File: src/rtl/uart_tx_serializer_if.sv
// rtl/uart_tx_serializer_if.sv - FIFO read-side handshake between an async FIFO and the UART serializer
interface uart_tx_serializer_if #(
  parameter int DATA_WIDTH = 8
);
  logic                  i_empty;
  logic [DATA_WIDTH-1:0] i_rd_data;
  logic                  o_rd_inc;

  // FIFO side: presents words and the empty flag, consumes the pop strobe
  modport master (
    output i_empty,
    output i_rd_data,
    input  o_rd_inc
  );

  // Serializer side: reads words and issues the pop strobe
  modport slave (
    input  i_empty,
    input  i_rd_data,
    output o_rd_inc
  );
endinterface

File: src/rtl/uart_tx_serializer.sv
// rtl/uart_tx_serializer.sv - UART frame serializer fed from an async FIFO read port
module uart_tx_serializer #(
  parameter int DATA_WIDTH = 8
) (
  input  logic                 i_clk,
  input  logic                 i_rstn,
  uart_tx_serializer_if.slave  fifo,
  input  logic                 i_par_en,
  input  logic                 i_par_typ,
  input  logic [5:0]           i_prescale,
  output logic                 o_tx,
  output logic                 o_busy
);

  localparam int IDX_W = (DATA_WIDTH > 1) ? $clog2(DATA_WIDTH) : 1;
  localparam logic [IDX_W-1:0] LAST_IDX = IDX_W'(DATA_WIDTH - 1);

  typedef enum logic [2:0] {
    IDLE   = 3'd0,
    START  = 3'd1,
    DATA   = 3'd2,
    PARITY = 3'd3,
    STOP   = 3'd4
  } state_t;

  state_t                state_q, state_d;
  logic [5:0]            cnt_q, cnt_d;
  logic [IDX_W-1:0]      idx_q, idx_d;
  logic [DATA_WIDTH-1:0] data_q, data_d;
  logic                  par_en_q, par_en_d;
  logic                  par_typ_q, par_typ_d;
  logic [5:0]            presc_q, presc_d;
  logic                  tx_q, tx_d;
  logic                  busy_q, busy_d;
  logic                  pop;

  // Bit-time counter reload: prescale 0 and 1 both mean a single cycle per bit
  function automatic logic [5:0] reload_of(input logic [5:0] p);
    return (p == 6'd0) ? 6'd0 : p - 6'd1;
  endfunction

  // A word may be popped only in IDLE or in the final cycle of the stop bit;
  // the strobe is qualified by the live empty flag and by reset so it can never
  // fire against an empty FIFO or while the block is held in reset
  always_comb begin
    pop = 1'b0;
    if (i_rstn && !fifo.i_empty) begin
      if (state_q == IDLE || (state_q == STOP && cnt_q == 6'd0)) begin
        pop = 1'b1;
      end
    end
  end

  assign fifo.o_rd_inc = pop;

  // Next-state and registered-output computation for the frame sequencer
  always_comb begin
    state_d   = state_q;
    cnt_d     = cnt_q;
    idx_d     = idx_q;
    data_d    = data_q;
    par_en_d  = par_en_q;
    par_typ_d = par_typ_q;
    presc_d   = presc_q;
    tx_d      = tx_q;
    busy_d    = busy_q;

    if (pop) begin
      data_d    = fifo.i_rd_data;
      par_en_d  = i_par_en;
      par_typ_d = i_par_typ;
      presc_d   = i_prescale;
      state_d   = START;
      cnt_d     = reload_of(i_prescale);
      idx_d     = '0;
      tx_d      = 1'b0;
      busy_d    = 1'b1;
    end else begin
      case (state_q)
        IDLE: begin
          tx_d   = 1'b1;
          busy_d = 1'b0;
        end
        START: begin
          if (cnt_q == 6'd0) begin
            state_d = DATA;
            idx_d   = '0;
            cnt_d   = reload_of(presc_q);
            tx_d    = data_q[0];
          end else begin
            cnt_d = cnt_q - 6'd1;
          end
        end
        DATA: begin
          if (cnt_q == 6'd0) begin
            cnt_d = reload_of(presc_q);
            if (idx_q == LAST_IDX) begin
              if (par_en_q) begin
                state_d = PARITY;
                tx_d    = (^data_q) ^ par_typ_q;
              end else begin
                state_d = STOP;
                tx_d    = 1'b1;
              end
            end else begin
              idx_d = idx_q + 1'b1;
              tx_d  = data_q[idx_q + 1'b1];
            end
          end else begin
            cnt_d = cnt_q - 6'd1;
          end
        end
        PARITY: begin
          if (cnt_q == 6'd0) begin
            state_d = STOP;
            cnt_d   = reload_of(presc_q);
            tx_d    = 1'b1;
          end else begin
            cnt_d = cnt_q - 6'd1;
          end
        end
        STOP: begin
          if (cnt_q == 6'd0) begin
            state_d = IDLE;
            cnt_d   = 6'd0;
            tx_d    = 1'b1;
            busy_d  = 1'b0;
          end else begin
            cnt_d = cnt_q - 6'd1;
          end
        end
        default: begin
          state_d = IDLE;
          cnt_d   = 6'd0;
          tx_d    = 1'b1;
          busy_d  = 1'b0;
        end
      endcase
    end
  end

  // State and output registers; reset aborts any frame and parks the line high
  always_ff @(posedge i_clk or negedge i_rstn) begin
    if (!i_rstn) begin
      state_q   <= IDLE;
      cnt_q     <= 6'd0;
      idx_q     <= '0;
      data_q    <= '0;
      par_en_q  <= 1'b0;
      par_typ_q <= 1'b0;
      presc_q   <= 6'd0;
      tx_q      <= 1'b1;
      busy_q    <= 1'b0;
    end else begin
      state_q   <= state_d;
      cnt_q     <= cnt_d;
      idx_q     <= idx_d;
      data_q    <= data_d;
      par_en_q  <= par_en_d;
      par_typ_q <= par_typ_d;
      presc_q   <= presc_d;
      tx_q      <= tx_d;
      busy_q    <= busy_d;
    end
  end

  assign o_tx   = tx_q;
  assign o_busy = busy_q;

endmodule
File: src/flat_wrapper.sv
// flat-port wrapper written by rule: the top's interface ports become plain ports
module uart_tx_serializer_flat 
#(
  parameter int DATA_WIDTH = 8
)
  (i_clk, i_rstn, i_par_en, i_par_typ, i_prescale, o_tx, o_busy, fifo_i_empty, fifo_i_rd_data, fifo_o_rd_inc);
  uart_tx_serializer_if #(.DATA_WIDTH(DATA_WIDTH)) fifo_i ();
  input  logic i_clk;
  input  logic i_rstn;
  input  logic i_par_en;
  input  logic i_par_typ;
  input  logic [5:0] i_prescale;
  output logic o_tx;
  output logic o_busy;
  input wire logic [$bits(fifo_i.i_empty)-1:0] fifo_i_empty;
  input wire logic [$bits(fifo_i.i_rd_data)-1:0] fifo_i_rd_data;
  output wire logic [$bits(fifo_i.o_rd_inc)-1:0] fifo_o_rd_inc;
  assign fifo_i.i_empty = fifo_i_empty;
  assign fifo_i.i_rd_data = fifo_i_rd_data;
  assign fifo_o_rd_inc = fifo_i.o_rd_inc;
  uart_tx_serializer #(.DATA_WIDTH(DATA_WIDTH)) u_core (.i_clk(i_clk), .i_rstn(i_rstn), .fifo(fifo_i), .i_par_en(i_par_en), .i_par_typ(i_par_typ), .i_prescale(i_prescale), .o_tx(o_tx), .o_busy(o_busy));
endmodule
File: config.mk
export PLATFORM = ihp-sg13g2
export DESIGN_NAME = uart_tx_serializer_flat
export DESIGN_NICKNAME = d
export VERILOG_FILES = /design/src/rtl/uart_tx_serializer_if.sv /design/src/rtl/uart_tx_serializer.sv /design/src/flat_wrapper.sv
export SDC_FILE = /design/constraint.sdc
export NUM_CORES = 1
export LEC_CHECK = 0
export ABC_AREA = 1
export BUFFER_PORTS_ARGS = -buffer_cell sg13g2_buf_2
export CAP_MARGIN = 40
export CORE_UTILIZATION = 50
export DETAILED_ROUTE_END_ITERATION = 12
export GPL_ROUTABILITY_DRIVEN = 0
export GPL_TIMING_DRIVEN = 0
export PLACE_DENSITY_LB_ADDON = 0.08
export SLEW_MARGIN = 15
export SYNTH_ARGS = -nofsm -noshare
export SYNTH_HDL_FRONTEND = slang
export SYNTH_SLANG_ARGS = --single-unit
export TNS_END_PERCENT = 10
File: constraint.sdc
create_clock -name i_clk -period 2.4 [get_ports i_clk]
set_clock_uncertainty 0.2 [all_clocks]
set_input_delay 0.24 -clock i_clk [delete_from_list [all_inputs] [get_ports i_clk]]
set_output_delay 0.24 -clock i_clk [all_outputs]
set_load 0.005 [all_outputs]
# == Word-level counts from Yosys, hierarchy flattened ==
# Cells that the tools add are included.
# word_totals
ff_bits,30
in_bits,19
elab_cells,77
output_inout_bits,3
# op_classes
muxes,32
n_reduce_logical,16
eq_ne,14
order_cmp,1
add_sub_neg,4
bitwise_logic,1
# ops
operator,count
2-to-1 mux 3 bit,10
2-to-1 mux 6 bit,5
logical NOT 6 bit,3
case mux 6 bit (3 select lines),1
"subtractor 6 x 1 -> 6 bit, second input constant",3
case mux 3 bit (5 select lines),1
"!= test 3 x 2 -> 1 bit, second input constant",4
2-to-1 mux 1 bit,11
parity 8 bit,1
"equality test 3 x 2 -> 1 bit, second input constant",2
"equality test 3 bit, second input constant",2
"!= test 3 bit, second input constant",2
case mux 3 bit (2 select lines),1
AND reduction 6 bit,1
"< comparator 3 x 4 -> 1 bit, second input constant",1
AND reduction 4 bit,1
"adder 3 x 1 -> 3 bit, second input constant",1
binary-select mux 1 bit (select 3 bit),1
"equality test 3 x 1 -> 1 bit, second input constant",1
logical NOT 3 bit,1
"!= test 3 x 1 -> 1 bit, second input constant",1
case mux 1 bit (3 select lines),1
AND reduction 3 bit,1
nonzero test 3 bit,1
other kinds (10),11

# == Logic depth before layout (Yosys ltp) ==
# Gate-level depths: netlist of the first run.
# depth
word_depth,7
mapped_depth,11
ltp_nobuf,10

# == Least setup slack after synthesis of the first run ==
# OpenSTA, ideal clock, no wires.
# synth_timing
path_kind,register to register
startpoint,register u_core.cnt_q[0]
endpoint,register u_core.data_q[2]
t_required_ps,2082
arrival_time_ps,1114
slack_ps,967
path_buffers,2
stages_incl_launch_ff,11
path_cell_list,dfrbpq_1 nor2_2 nand2_2 or2_1 nor3_2 inv_4 nand2_2 nand2_2 buf_8 buf_8 mux2_1
# synth_via
elab_chain_cells,5
# synth_lines
item,line,source
start: declaration,uart_tx_serializer.sv:27,"logic [5:0] cnt_q, cnt_d;"
start signal: assignment,uart_tx_serializer.sv:156,cnt_q <= cnt_d;
logical NOT 6 bit,uart_tx_serializer.sv:48,if (state_q == IDLE || (state_q == STOP && cnt_q == 6'd0)) begin
logical AND 1 bit,uart_tx_serializer.sv:48,
logical OR 1 bit,uart_tx_serializer.sv:48,
2-to-1 mux 1 bit,uart_tx_serializer.sv:48,
2-to-1 mux 1 bit,uart_tx_serializer.sv:47,if (i_rstn && !fifo.i_empty) begin
end signal: assignment,uart_tx_serializer.sv:158,data_q <= data_d;
end: declaration,uart_tx_serializer.sv:29,"logic [DATA_WIDTH-1:0] data_q, data_d;"
# No other way between the ends.
# A chain may end at the register's enable or synchronous reset.

# == Worst setup path after layout of the first run ==
# layout_timing
startpoint,register u_core.cnt_q[0]
endpoint,output fifo_o_rd_inc
# layout_via
elab_chain_cells,5
# layout_lines
item,line,source
logical NOT 6 bit,uart_tx_serializer.sv:48,
logical AND 1 bit,uart_tx_serializer.sv:48,
logical OR 1 bit,uart_tx_serializer.sv:48,
2-to-1 mux 1 bit,uart_tx_serializer.sv:48,
2-to-1 mux 1 bit,uart_tx_serializer.sv:47,
end: declaration,flat_wrapper.sv:17,output wire logic [$bits(fifo_i.o_rd_inc)-1:0] fifo_o_rd_inc;
# No other way between the ends.

==> impl_metrics.py, run 1 <==
metrics = {
    "worst_setup_path": {
        "worstPathRequired_ns": 1.96,
        "critPathLaunchType": "flip-flop",
        "max_stage_delay_ns": 0.28,
        "critical_path_class": "flip-flop to output port",
        "worstPathMaxFanout": 8,
        "worstPathCellList": "nor2_2 -> nand2_2 -> or2_1 -> nor3_2 -> inv_4 -> nand2_2 -> nand2_2 -> buf_8 -> buf_1 -> inv_2 -> buf_2",
        "r2r_start": "u_core.cnt_q[0]",
        "critical_path_arrival_ns": 1.74,
        "critical-path-top-delay-family": "simple AND/OR/NAND/NOR gates",
        "r2r_setup_slack_ns": 0.31,
        "slowest_stage": "nor3_2",
        "cp_num_buf_inv": 5,
        "crit_top_cell": "nand2_2",
        "cp-end-kind": "output port",
        "crit_start": "u_core.cnt_q[0]",
    },
    "final_layout": {
        "num-fill-cells": 339,
        "layout-drive-gt1-share_pct": 16.2,
        "n_antenna_cell": 0,
        "multi_input_area_sq_mm": 0.00154,
        "finalInstanceArea_sq_mm": 0.00374,
        "register_area_sq_mm": 0.00147,
        "nets": 284,
        "area_growth_pct": 16.2,
    },
    "detailed_routing": {
        "ant_nets": 0,
        "drtPass1Iterations": 4,
        "wl_per_cell_um": 21.1,
        "drtIter0Drc": 78,
        "wirelength_um": 5600,
        "drc": 0,
        "avgViaCountPerCell": 5.71,
        "detailroute.via_count": 1512,
    },
    "cts": {
        "cts_max_level": 3,
        "clk_latency_ns": 0.22,
        "postCtsSetupBuffers": 0,
        "cts_tree": "done",
        "path_clk_slew_ns": 0.04,
        "clkSinkCount": 30,
        "cts_resized": 0,
        "cts_made_buffers": 9,
        "cts_root_buffer": "buf_4",
        "clockBufferDepth": 2,
        "cts_hold_buf": 2,
    },
    "floorplanning": {
        "taps": 0,
        "num_io_pins": 22,
        "rows": 20,
        "dieArea_sq_mm": 0.0133,
        "die_h_um": 115,
        "start_util_pct": 53.4,
        "core-area_sq_mm": 0.00602,
        "die_w_um": 115,
    },
    "synth": {
        "ys_ff_latch": 30,
        "syn-instance-count": 217,
        "synth-seq-area-share_pct": 45.7,
        "ys_types": 28,
        "synth_top_area_share_pct": 45.7,
        "synth_top_area_cell": "dfrbpq_1",
        "ys_warn_count": 1,
        "netlist_top_cells_area": "dfrbpq_1, nand2_1, nor2_1",
        "syn_area_sq_mm": 0.00322,
        "avgSynthCellArea_sq_um": 14.8,
        "syn-num-nets": 236,
    },
    "pwr": {
        "p_per_area_mw_per_mm2": 579,
        "ir_drop_mv": 7.36,
        "power_leakage_nw": 160,
    },
    "global_routing": {
        "grt_max_degree": 9,
        "grt-ovfl-total": 0,
        "grt_pass1_vias": 1594,
        "antenna_found_initial": 0,
        "groute.usage.overall_pct": 6.08,
        "grt_pass1_wl_um": 9100,
    },
    "worst_hold_path": {
        "hp-class": "input port to flip-flop",
        "hp-start": "i_par_typ",
    },
    "sta": {
        "tightest_slew_ns": 0.465,
        "rsz0062_at_grt": "no",
        "fin_crit_sh_pct": 90.9,
        "finalHoldViolations": 0,
        "setup_tns_ns": 0,
        "drv_fanout": 0,
        "slew-limit-headroom_pct": 81.4,
        "setup_violations": 0,
        "timing.final.max_slew_violations": 0,
        "max_freq_mhz": 458,
        "finalCriticalPeriod_ns": 2.18,
    },
    "place": {
        "dpl.hpwl_um": 4260,
        "io_buffer_count": 21,
        "dpl_cell_area_sq_mm": 0.00347,
    },
    "flow_run": {
        "maxCapViolations": 0,
    },
    "run_status": {
        "outcome": "completed",
    },
}
cell families after synthesis:
group | count (synthesis) | share of synthesized area [%]
AO/OA/AOI/OAI | 37 | 11.1
XOR/XNOR | 13 | 5.87
multiplexers | 8 | 4.51
flip-flops | 30 | 45.7
buffers and inverters | 29 | 6.54
AND/OR/NAND/NOR | 100 | 26.3
routing by layer:
layer / up-vias / routed length (um) / track usage, % / part of all wire [%]
Metal1: 832 / - / - / -
Metal2: 651 / 2810 / 15.0 / 50
Metal3: 29 / 2570 / 9.88 / 46
Metal4: 0 / 217 / 0.0704 / 3.9
Metal5: - / 0 / 0 / 0
area by class of cell:
cell class,count,area share [%]
Buffer,3,1.65
Clock buffer,9,3.50
Clock inverter,2,0.291
Inverter,26,3.98
Multi-Input combinational cell,158,41.1
Sequential cell,30,39.3
Timing Repair Buffer,37,10.1
stage by stage:
stage               setup WS, ns  std cells  utilization (%)  hold slack (ns)  total power, W
finish                     0.217        265             62.0           0.0139         0.00217
global route              0.0632        265             62.0         0.000341         0.00232
floorplan                  0.967        217                -           0.0670         0.00172
detailed placement         0.168        246             57.5           0.0883         0.00190
global placement           0.638        238             56.6           0.0785         0.00188
CTS                        0.208        259             60.4          0.00151         0.00217
final timing paths:
| path | cells past startpoint | end |
|---|---|---|
| min in group asynchronous | 2 | u_core.par_en_q |
| worst max-delay path | 11 | fifo_o_rd_inc |
| worst max register to register | 12 | u_core.data_q[5] |
| worst min-delay path | 2 | u_core.par_typ_q |
| max in group asynchronous | 4 | u_core.data_q[3] |
| worst min register to register | 2 | u_core.presc_q[2] |
power by group:
part	switching (W)	internal, W	total [W]
registers	0.000124	0.000995	0.00112
logic	0.000415	0.000371	0.000786
clock network	0.000120	0.000139	0.000260
total	0.000660	0.00151	0.00217
synthesized netlist by cell type (all sizes together):
cell type   n
a21o        2
a21oi      13
a221oi      1
a22oi       2
and2        1
buf         3
dfrbpq     30
inv        26
mux2        8
nand2      37
nand2b      2
nand3      14
nand3b      6
nand4       1
nor2       28
nor2b       3
nor3        7
o21ai      19
or2         1
xnor2       9
xor2        4
placed cells by master, fill, tap and decap left out:
cell type and count:
xor2_1 4, nor2_1 27, buf_2 21, dfrbpq_1 30, dlygate4sd3_1 8, nand2_1 33
and2_1 1, a21oi_1 12, inv_2 1, nor3_1 5, a21oi_2 1, inv_4 1
a22oi_1 2, buf_4 10, nand4_1 1, a221oi_1 1, xnor2_1 9, nor3_2 2
nor2b_1 3, nand2b_1 2, inv_1 26, nand3b_1 6, nand2_2 4, nor2_2 1
a21o_1 2, mux2_1 8, o21ai_1 19, buf_1 8, buf_8 2, or2_1 1
nand3_1 14
registers in the layout, indices dropped and copies added, names as in the netlist:
| register | flops |
|---|---|
| u_core.data_q | 8 |
| u_core.par_typ_q | 1 |
| u_core.state_q | 3 |
| u_core.par_en_q | 1 |
| u_core.o_tx | 1 |
| u_core.o_busy | 1 |
| u_core.idx_q | 3 |
| u_core.cnt_q | 6 |
| u_core.presc_q | 6 |
Power figures use the tool's default switching activity.
==> run 2: changes to the inputs <==
- CORE_ASPECT_RATIO: not set -> 0.9
==> impl_metrics.py, run 2 (synthesis gave the netlist of run 1 again) <==
metrics = {
    "floorplanning": {
        "dieArea_sq_mm": 0.0133,
        "rows": 19,
        "core-area_sq_mm": 0.00603,
        "taps": 0,
        "num_io_pins": 22,
        "die_w_um": 120,
        "start_util_pct": 53.3,
        "die_h_um": 111,
    },
    "final_layout": {
        "layout_commonest_cell": "nand2_1",
        "n_antenna_cell": 0,
        "largest_reg_flops": 8,
        "layout-drive-gt1-share_pct": 16.0,
        "area_growth_pct": 17.7,
        "fin_cells": 268,
        "reg.largest.list": "u_core.data_q x8, u_core.cnt_q x6, u_core.presc_q x6",
        "top_register": "u_core.data_q",
        "final_cell_mix": "nand2_1, dfrbpq_1, nor2_1, inv_1, buf_2",
        "nets": 287,
        "num-fill-cells": 328,
    },
    "cts": {
        "cts_max_level": 3,
        "clkSinkCount": 30,
        "cts_tree": "done",
        "clk_latency_ns": 0.22,
        "cts_made_buffers": 9,
        "cts_resized": 0,
        "clockBufferDepth": 2,
        "cts_root_buffer": "buf_4",
        "path_clk_slew_ns": 0.04,
        "postCtsSetupBuffers": 0,
    },
    "global_routing": {
        "grt_pass1_wl_um": 9550,
        "groute.usage.overall_pct": 6.55,
        "grt_max_degree": 9,
        "grt_pass1_vias": 1617,
        "grt-ovfl-total": 0,
        "antenna_found_initial": 0,
    },
    "detailed_routing": {
        "metal3_length_um": 2560,
        "avgViaCountPerCell": 5.73,
        "metal2Wirelength_um": 3030,
        "wl_metal4_um": 106,
        "ant_nets": 0,
        "wirelength_um": 5690,
        "wl_per_cell_um": 21.2,
        "drtIter0Drc": 60,
        "drtPass1Iterations": 4,
        "detailroute.via_count": 1536,
        "drc": 0,
    },
    "worst_setup_path": {
        "max_stage_delay_ns": 0.30,
        "worstPathMaxFanout": 8,
        "critical_path_class": "flip-flop to output port",
        "worstPathRequired_ns": 1.96,
        "worstPathCellList": "nor2_2 -> nand2_2 -> or2_1 -> nor3_2 -> inv_4 -> nand2_2 -> nand2_2 -> buf_8 -> buf_1 -> inv_2 -> buf_2",
        "slowest_stage": "nor3_2",
        "crit_top_cell": "nand2_2",
        "cp-end-kind": "output port",
        "critPathLaunchType": "flip-flop",
        "critical_path_arrival_ns": 1.78,
    },
    "pwr": {
        "ir_drop_mv": 3.61,
        "power.share.clock_pct": 12.1,
        "switchingPower_w": 0.000671,
        "p_sw_share_pct": 30.8,
        "p_per_area_mw_per_mm2": 576,
        "power_leakage_nw": 160,
        "sequentialPowerShare_pct": 51.4,
        "comb_power_share_pct": 36.5,
        "p_int_w": 0.00151,
    },
    "sta": {
        "fin_crit_sh_pct": 92.3,
        "finalHoldViolations": 0,
        "setup_violations": 0,
        "rsz0062_at_grt": "no",
        "drv_fanout": 0,
        "slew-limit-headroom_pct": 80.1,
        "tightest_slew_ns": 0.498,
        "setup_tns_ns": 0,
        "finalCriticalPeriod_ns": 2.22,
        "timing.final.max_slew_violations": 0,
        "max_freq_mhz": 451,
    },
    "worst_hold_path": {
        "hp-class": "input port to flip-flop",
    },
    "flow_run": {
        "maxCapViolations": 0,
    },
    "run_status": {
        "outcome": "completed",
    },
    "place": {
        "placed_cells": 246,
        "dpl.hpwl_um": 4310,
        "io_buffer_count": 21,
    },
}
## run 2: changes by cell type in the layout (fill, tap and decap cells not counted), sizes merged
| cell | before | now |
|---|---|---|
| dlygate4sd3 | 8 | 11 |
## run 2: final timing paths
kind / startpoint / to / slack [ns] / depth (start not counted)
min in group asynchronous: i_rstn / u_core.presc_q[3] / 0.12 / 2
setup / recovery: u_core.cnt_q[0] / fifo_o_rd_inc / 0.18 / 11
hold reg to reg: u_core.presc_q[2] / u_core.presc_q[2] / 0.10 / 2
setup reg to reg: u_core.cnt_q[0] / u_core.data_q[2] / 0.28 / 12
max in group asynchronous: i_rstn / u_core.data_q[2] / 1.33 / 4
hold / removal: i_prescale[3] / u_core.presc_q[3] / 0.02 / 3
## run 2: area by class of cell
cell class,count,area [sq um],area share [%]
sequential,30,1470,38.8
buffer,3,61.7,1.63
clock buffer,9,131,3.45
timing repair buffer,40,428,11.3
inverter,26,149,3.93
multi-input combinational,158,1540,40.6
clock inverter,2,10.9,0.287
## run 2: critical path: cells and delay by family (launching register included)
kind | cells | cell delay, ns
and+or+nand+nor | 6 | 0.72
buffers and inverters | 5 | 0.62
DFF | 1 | 0.20
## run 2: stage by stage
stage	setup WS, ns	utilization [%]	total power [W]	hold slack (ns)	cell area [sq um]
final	0.185	62.8	0.00218	0.0200	3790
after global routing	0.0159	62.8	0.00234	0.0151	3790
after CTS	0.167	60.9	0.00218	0.00220	3670
after detailed placement	0.291	57.4	0.00191	0.0883	3470
after global placement	0.660	56.5	0.00188	0.0813	3410
after floorplan	0.967	-	0.00172	0.0670	3220
## run 2: layer usage
layer,vias up,GRT usage [%],share of wire (%)
Metal4,0,0,1.9
Metal5,-,0,0
Metal2,679,15.7,53
Metal3,16,11.0,45
Metal1,841,-,-
## run 2: power groups by stage
stage	Combinational, W	Clock (W)	Sequential (W)
finish	0.000796	0.000263	0.00112
floorplan	0.000624	0	0.00109
CTS	0.000789	0.000269	0.00112
global route	0.000908	0.000292	0.00114
global placement	0.000755	0	0.00112
detailed placement	0.000778	0	0.00113
## run 2: timing repair
| action | CTS | global route |
|---|---|---|
| endpoints found under the setup margin | 0 | 0 |
| hold buffers | 4 | 7 |
| endpoints found under the hold margin | 4 | 7 |
==> run 3: changes to the inputs <==
- ABC_AREA: 1 -> not set
==> impl_metrics.py, run 3 <==
metrics = {
    "detailed_routing": {
        "ant_nets": 0,
        "metal3_length_um": 3290,
        "route.top_layer_used": "Metal5",
        "wirelength_um": 6510,
        "wl_per_cell_um": 23.8,
        "detailroute.via_count": 1743,
        "wl_metal4_um": 101,
        "drtIter0Drc": 142,
        "metal2Wirelength_um": 3090,
        "drtPass1Iterations": 4,
        "avgViaCountPerCell": 6.38,
        "drc": 0,
    },
    "pwr": {
        "p_per_area_mw_per_mm2": 592,
        "power_leakage_nw": 183,
        "ir_drop_mv": 5.60,
    },
    "cts": {
        "cts_tree": "done",
        "clk_latency_ns": 0.23,
        "cts_max_level": 3,
        "path_clk_slew_ns": 0.04,
        "clkSinkCount": 30,
        "cts_resized": 0,
        "clockBufferDepth": 2,
        "cts_root_buffer": "buf_4",
        "cts_made_buffers": 9,
    },
    "place": {
        "dpl.hpwl_um": 4880,
        "io_buffer_count": 21,
    },
    "synth": {
        "ys.flop_type": "dfrbpq_1",
        "ys_types": 35,
        "syn-num-nets": 239,
        "ys_ff_latch": 30,
        "syn_area_sq_mm": 0.00353,
        "avgSynthCellArea_sq_um": 16.0,
        "ys_warn_count": 1,
        "synth_top_area_share_pct": 41.6,
        "netlist_top_cells_area": "dfrbpq_1, mux2_1, o21ai_1",
        "syn-instance-count": 220,
        "synth-seq-area-share_pct": 41.6,
        "synth_top_area_cell": "dfrbpq_1",
        "ys_top_cells_by_count": "dfrbpq_1, o21ai_1, nand2_1, mux2_1, nor2b_1",
        "synth_most_common_cell": "dfrbpq_1",
    },
    "sta": {
        "finalHoldViolations": 0,
        "drv_fanout": 0,
        "setup_violations": 0,
        "finalCriticalPeriod_ns": 1.95,
        "setup_tns_ns": 0,
        "max_freq_mhz": 513,
        "holdWs_ns": 0.0239,
        "slew-limit-headroom_pct": 85.4,
        "tightest_slew_ns": 0.367,
        "fin_crit_sh_pct": 81.2,
        "timing.final.max_slew_violations": 0,
        "rsz0062_at_grt": "no",
    },
    "floorplanning": {
        "die_h_um": 115,
        "num_io_pins": 22,
        "core-area_sq_mm": 0.00668,
        "dieArea_sq_mm": 0.0142,
        "die_w_um": 124,
        "rows": 20,
        "taps": 0,
        "start_util_pct": 52.9,
    },
    "worst_setup_path": {
        "cp-end-kind": "flip-flop",
        "critPathLaunchType": "input port",
        "worstPathCellList": "buf_2 -> buf_1 -> buf_1 -> nor2b_1 -> and2_1 -> nand2b_2 -> inv_4 -> buf_8 -> buf_1 -> mux2_1",
        "slowest_stage": "nor2b_1",
        "critical_path_arrival_ns": 1.85,
        "worstPathRequired_ns": 2.30,
        "worstPathMaxFanout": 8,
        "crit_top_cell": "buf_1",
        "critical_path_class": "input port to flip-flop",
        "max_stage_delay_ns": 0.26,
    },
    "global_routing": {
        "grt-ovfl-total": 0,
        "grt_max_degree": 9,
        "groute.usage.overall_pct": 6.95,
        "antenna_found_initial": 0,
        "grt_pass1_wl_um": 10700,
        "grt_pass1_vias": 1834,
    },
    "run_status": {
        "outcome": "completed",
    },
    "final_layout": {
        "layout-drive-gt1-share_pct": 17.6,
        "num-fill-cells": 364,
        "n_antenna_cell": 0,
        "largest_reg_flops": 8,
        "top_register": "u_core.data_q",
        "layout_commonest_cell": "dfrbpq_1",
        "reg.largest.list": "u_core.data_q x8, u_core.cnt_q x6, u_core.presc_q x6",
        "area_growth_pct": 16.3,
        "nets": 292,
        "final_cell_mix": "dfrbpq_1, o21ai_1, buf_2, nand2_1, mux2_1",
    },
    "worst_hold_path": {
        "hp-class": "input port to flip-flop",
    },
    "flow_run": {
        "maxCapViolations": 0,
    },
}
run 3: cell count changes after synthesis, sizes merged, moves of 5 or more:
cell and delta:
nand3 -9, nand2 -15, nor4 +8, or4 +5
nor2b +9, o21ai +10, nor2 -15, inv -14
mux2 +8
run 3: what timing repair did:
action                                 4_1_cts  5_1_grt
setup buffers                                0        0
endpoints found under the hold margin        5        5
hold buffers                                 5        5
run 3: worst max-delay path, delay by kind of cell:
kind	cells	cell delay (ns)
buffers and inverters	6	0.82
muxes	1	0.22
and+or+nand+nor	3	0.58
run 3: path summary, 6_finish.rpt:
kind / startpoint / endpoint / slack (ns) / depth (start not counted)
max in group asynchronous: i_rstn / u_core.data_q[7] / 1.30 / 4
min in group asynchronous: i_rstn / u_core.par_en_q / 0.15 / 2
max reg2reg: u_core.state_q[0] / u_core.presc_q[2] / 0.61 / 9
min reg2reg: u_core.o_busy / u_core.o_busy / 0.10 / 2
max: i_rstn / u_core.presc_q[2] / 0.45 / 10
min: fifo_i_rd_data[4] / u_core.data_q[4] / 0.02 / 2
run 3: metal layers:
metal,up-vias,GRT usage (%)
Metal2,804,16.0
Metal3,22,12.3
Metal1,915,-
Metal4,2,0
Metal5,-,0
run 3: area by class of cell:
class                   count  area (sq um)  area share (%)
multi-input cells         171          1870            45.4
flip-flops and latches     30          1470            35.8
repair buffers             42           434            10.6
clock buffers               9           131            3.18
plain buffers               7           125            3.05
inverters                  12          70.8            1.72
clock inverters             2          10.9           0.265
run 3: stage by stage:
stage	utilization, %	std cells	power, W	instance area, sq um	setup slack (ns)
finish	61.5	273	0.00243	4110	0.451
global route	61.5	273	0.00259	4110	0.303
CTS	60.3	268	0.00242	4020	0.442
detailed placement	56.9	252	0.00215	3800	0.209
global placement	55.7	241	0.00213	3720	0.532
floorplan	-	220	0.00191	3530	1.11
run 3: where the power goes:
| part | switching (W) | internal (W) | total, W |
|---|---|---|---|
| registers | 0.000148 | 0.000999 | 0.00115 |
| clock network | 0.000129 | 0.000139 | 0.000268 |
| logic | 0.000495 | 0.000520 | 0.00101 |
run 3: cells by family after synthesis:
kind of cell / synth area share (%)
AND/OR/NAND/NOR: 25.1
AO/OA/AOI/OAI: 15.4
flip-flops: 41.6
buffers and inverters: 5.55
multiplexers: 8.22
XOR/XNOR: 4.11
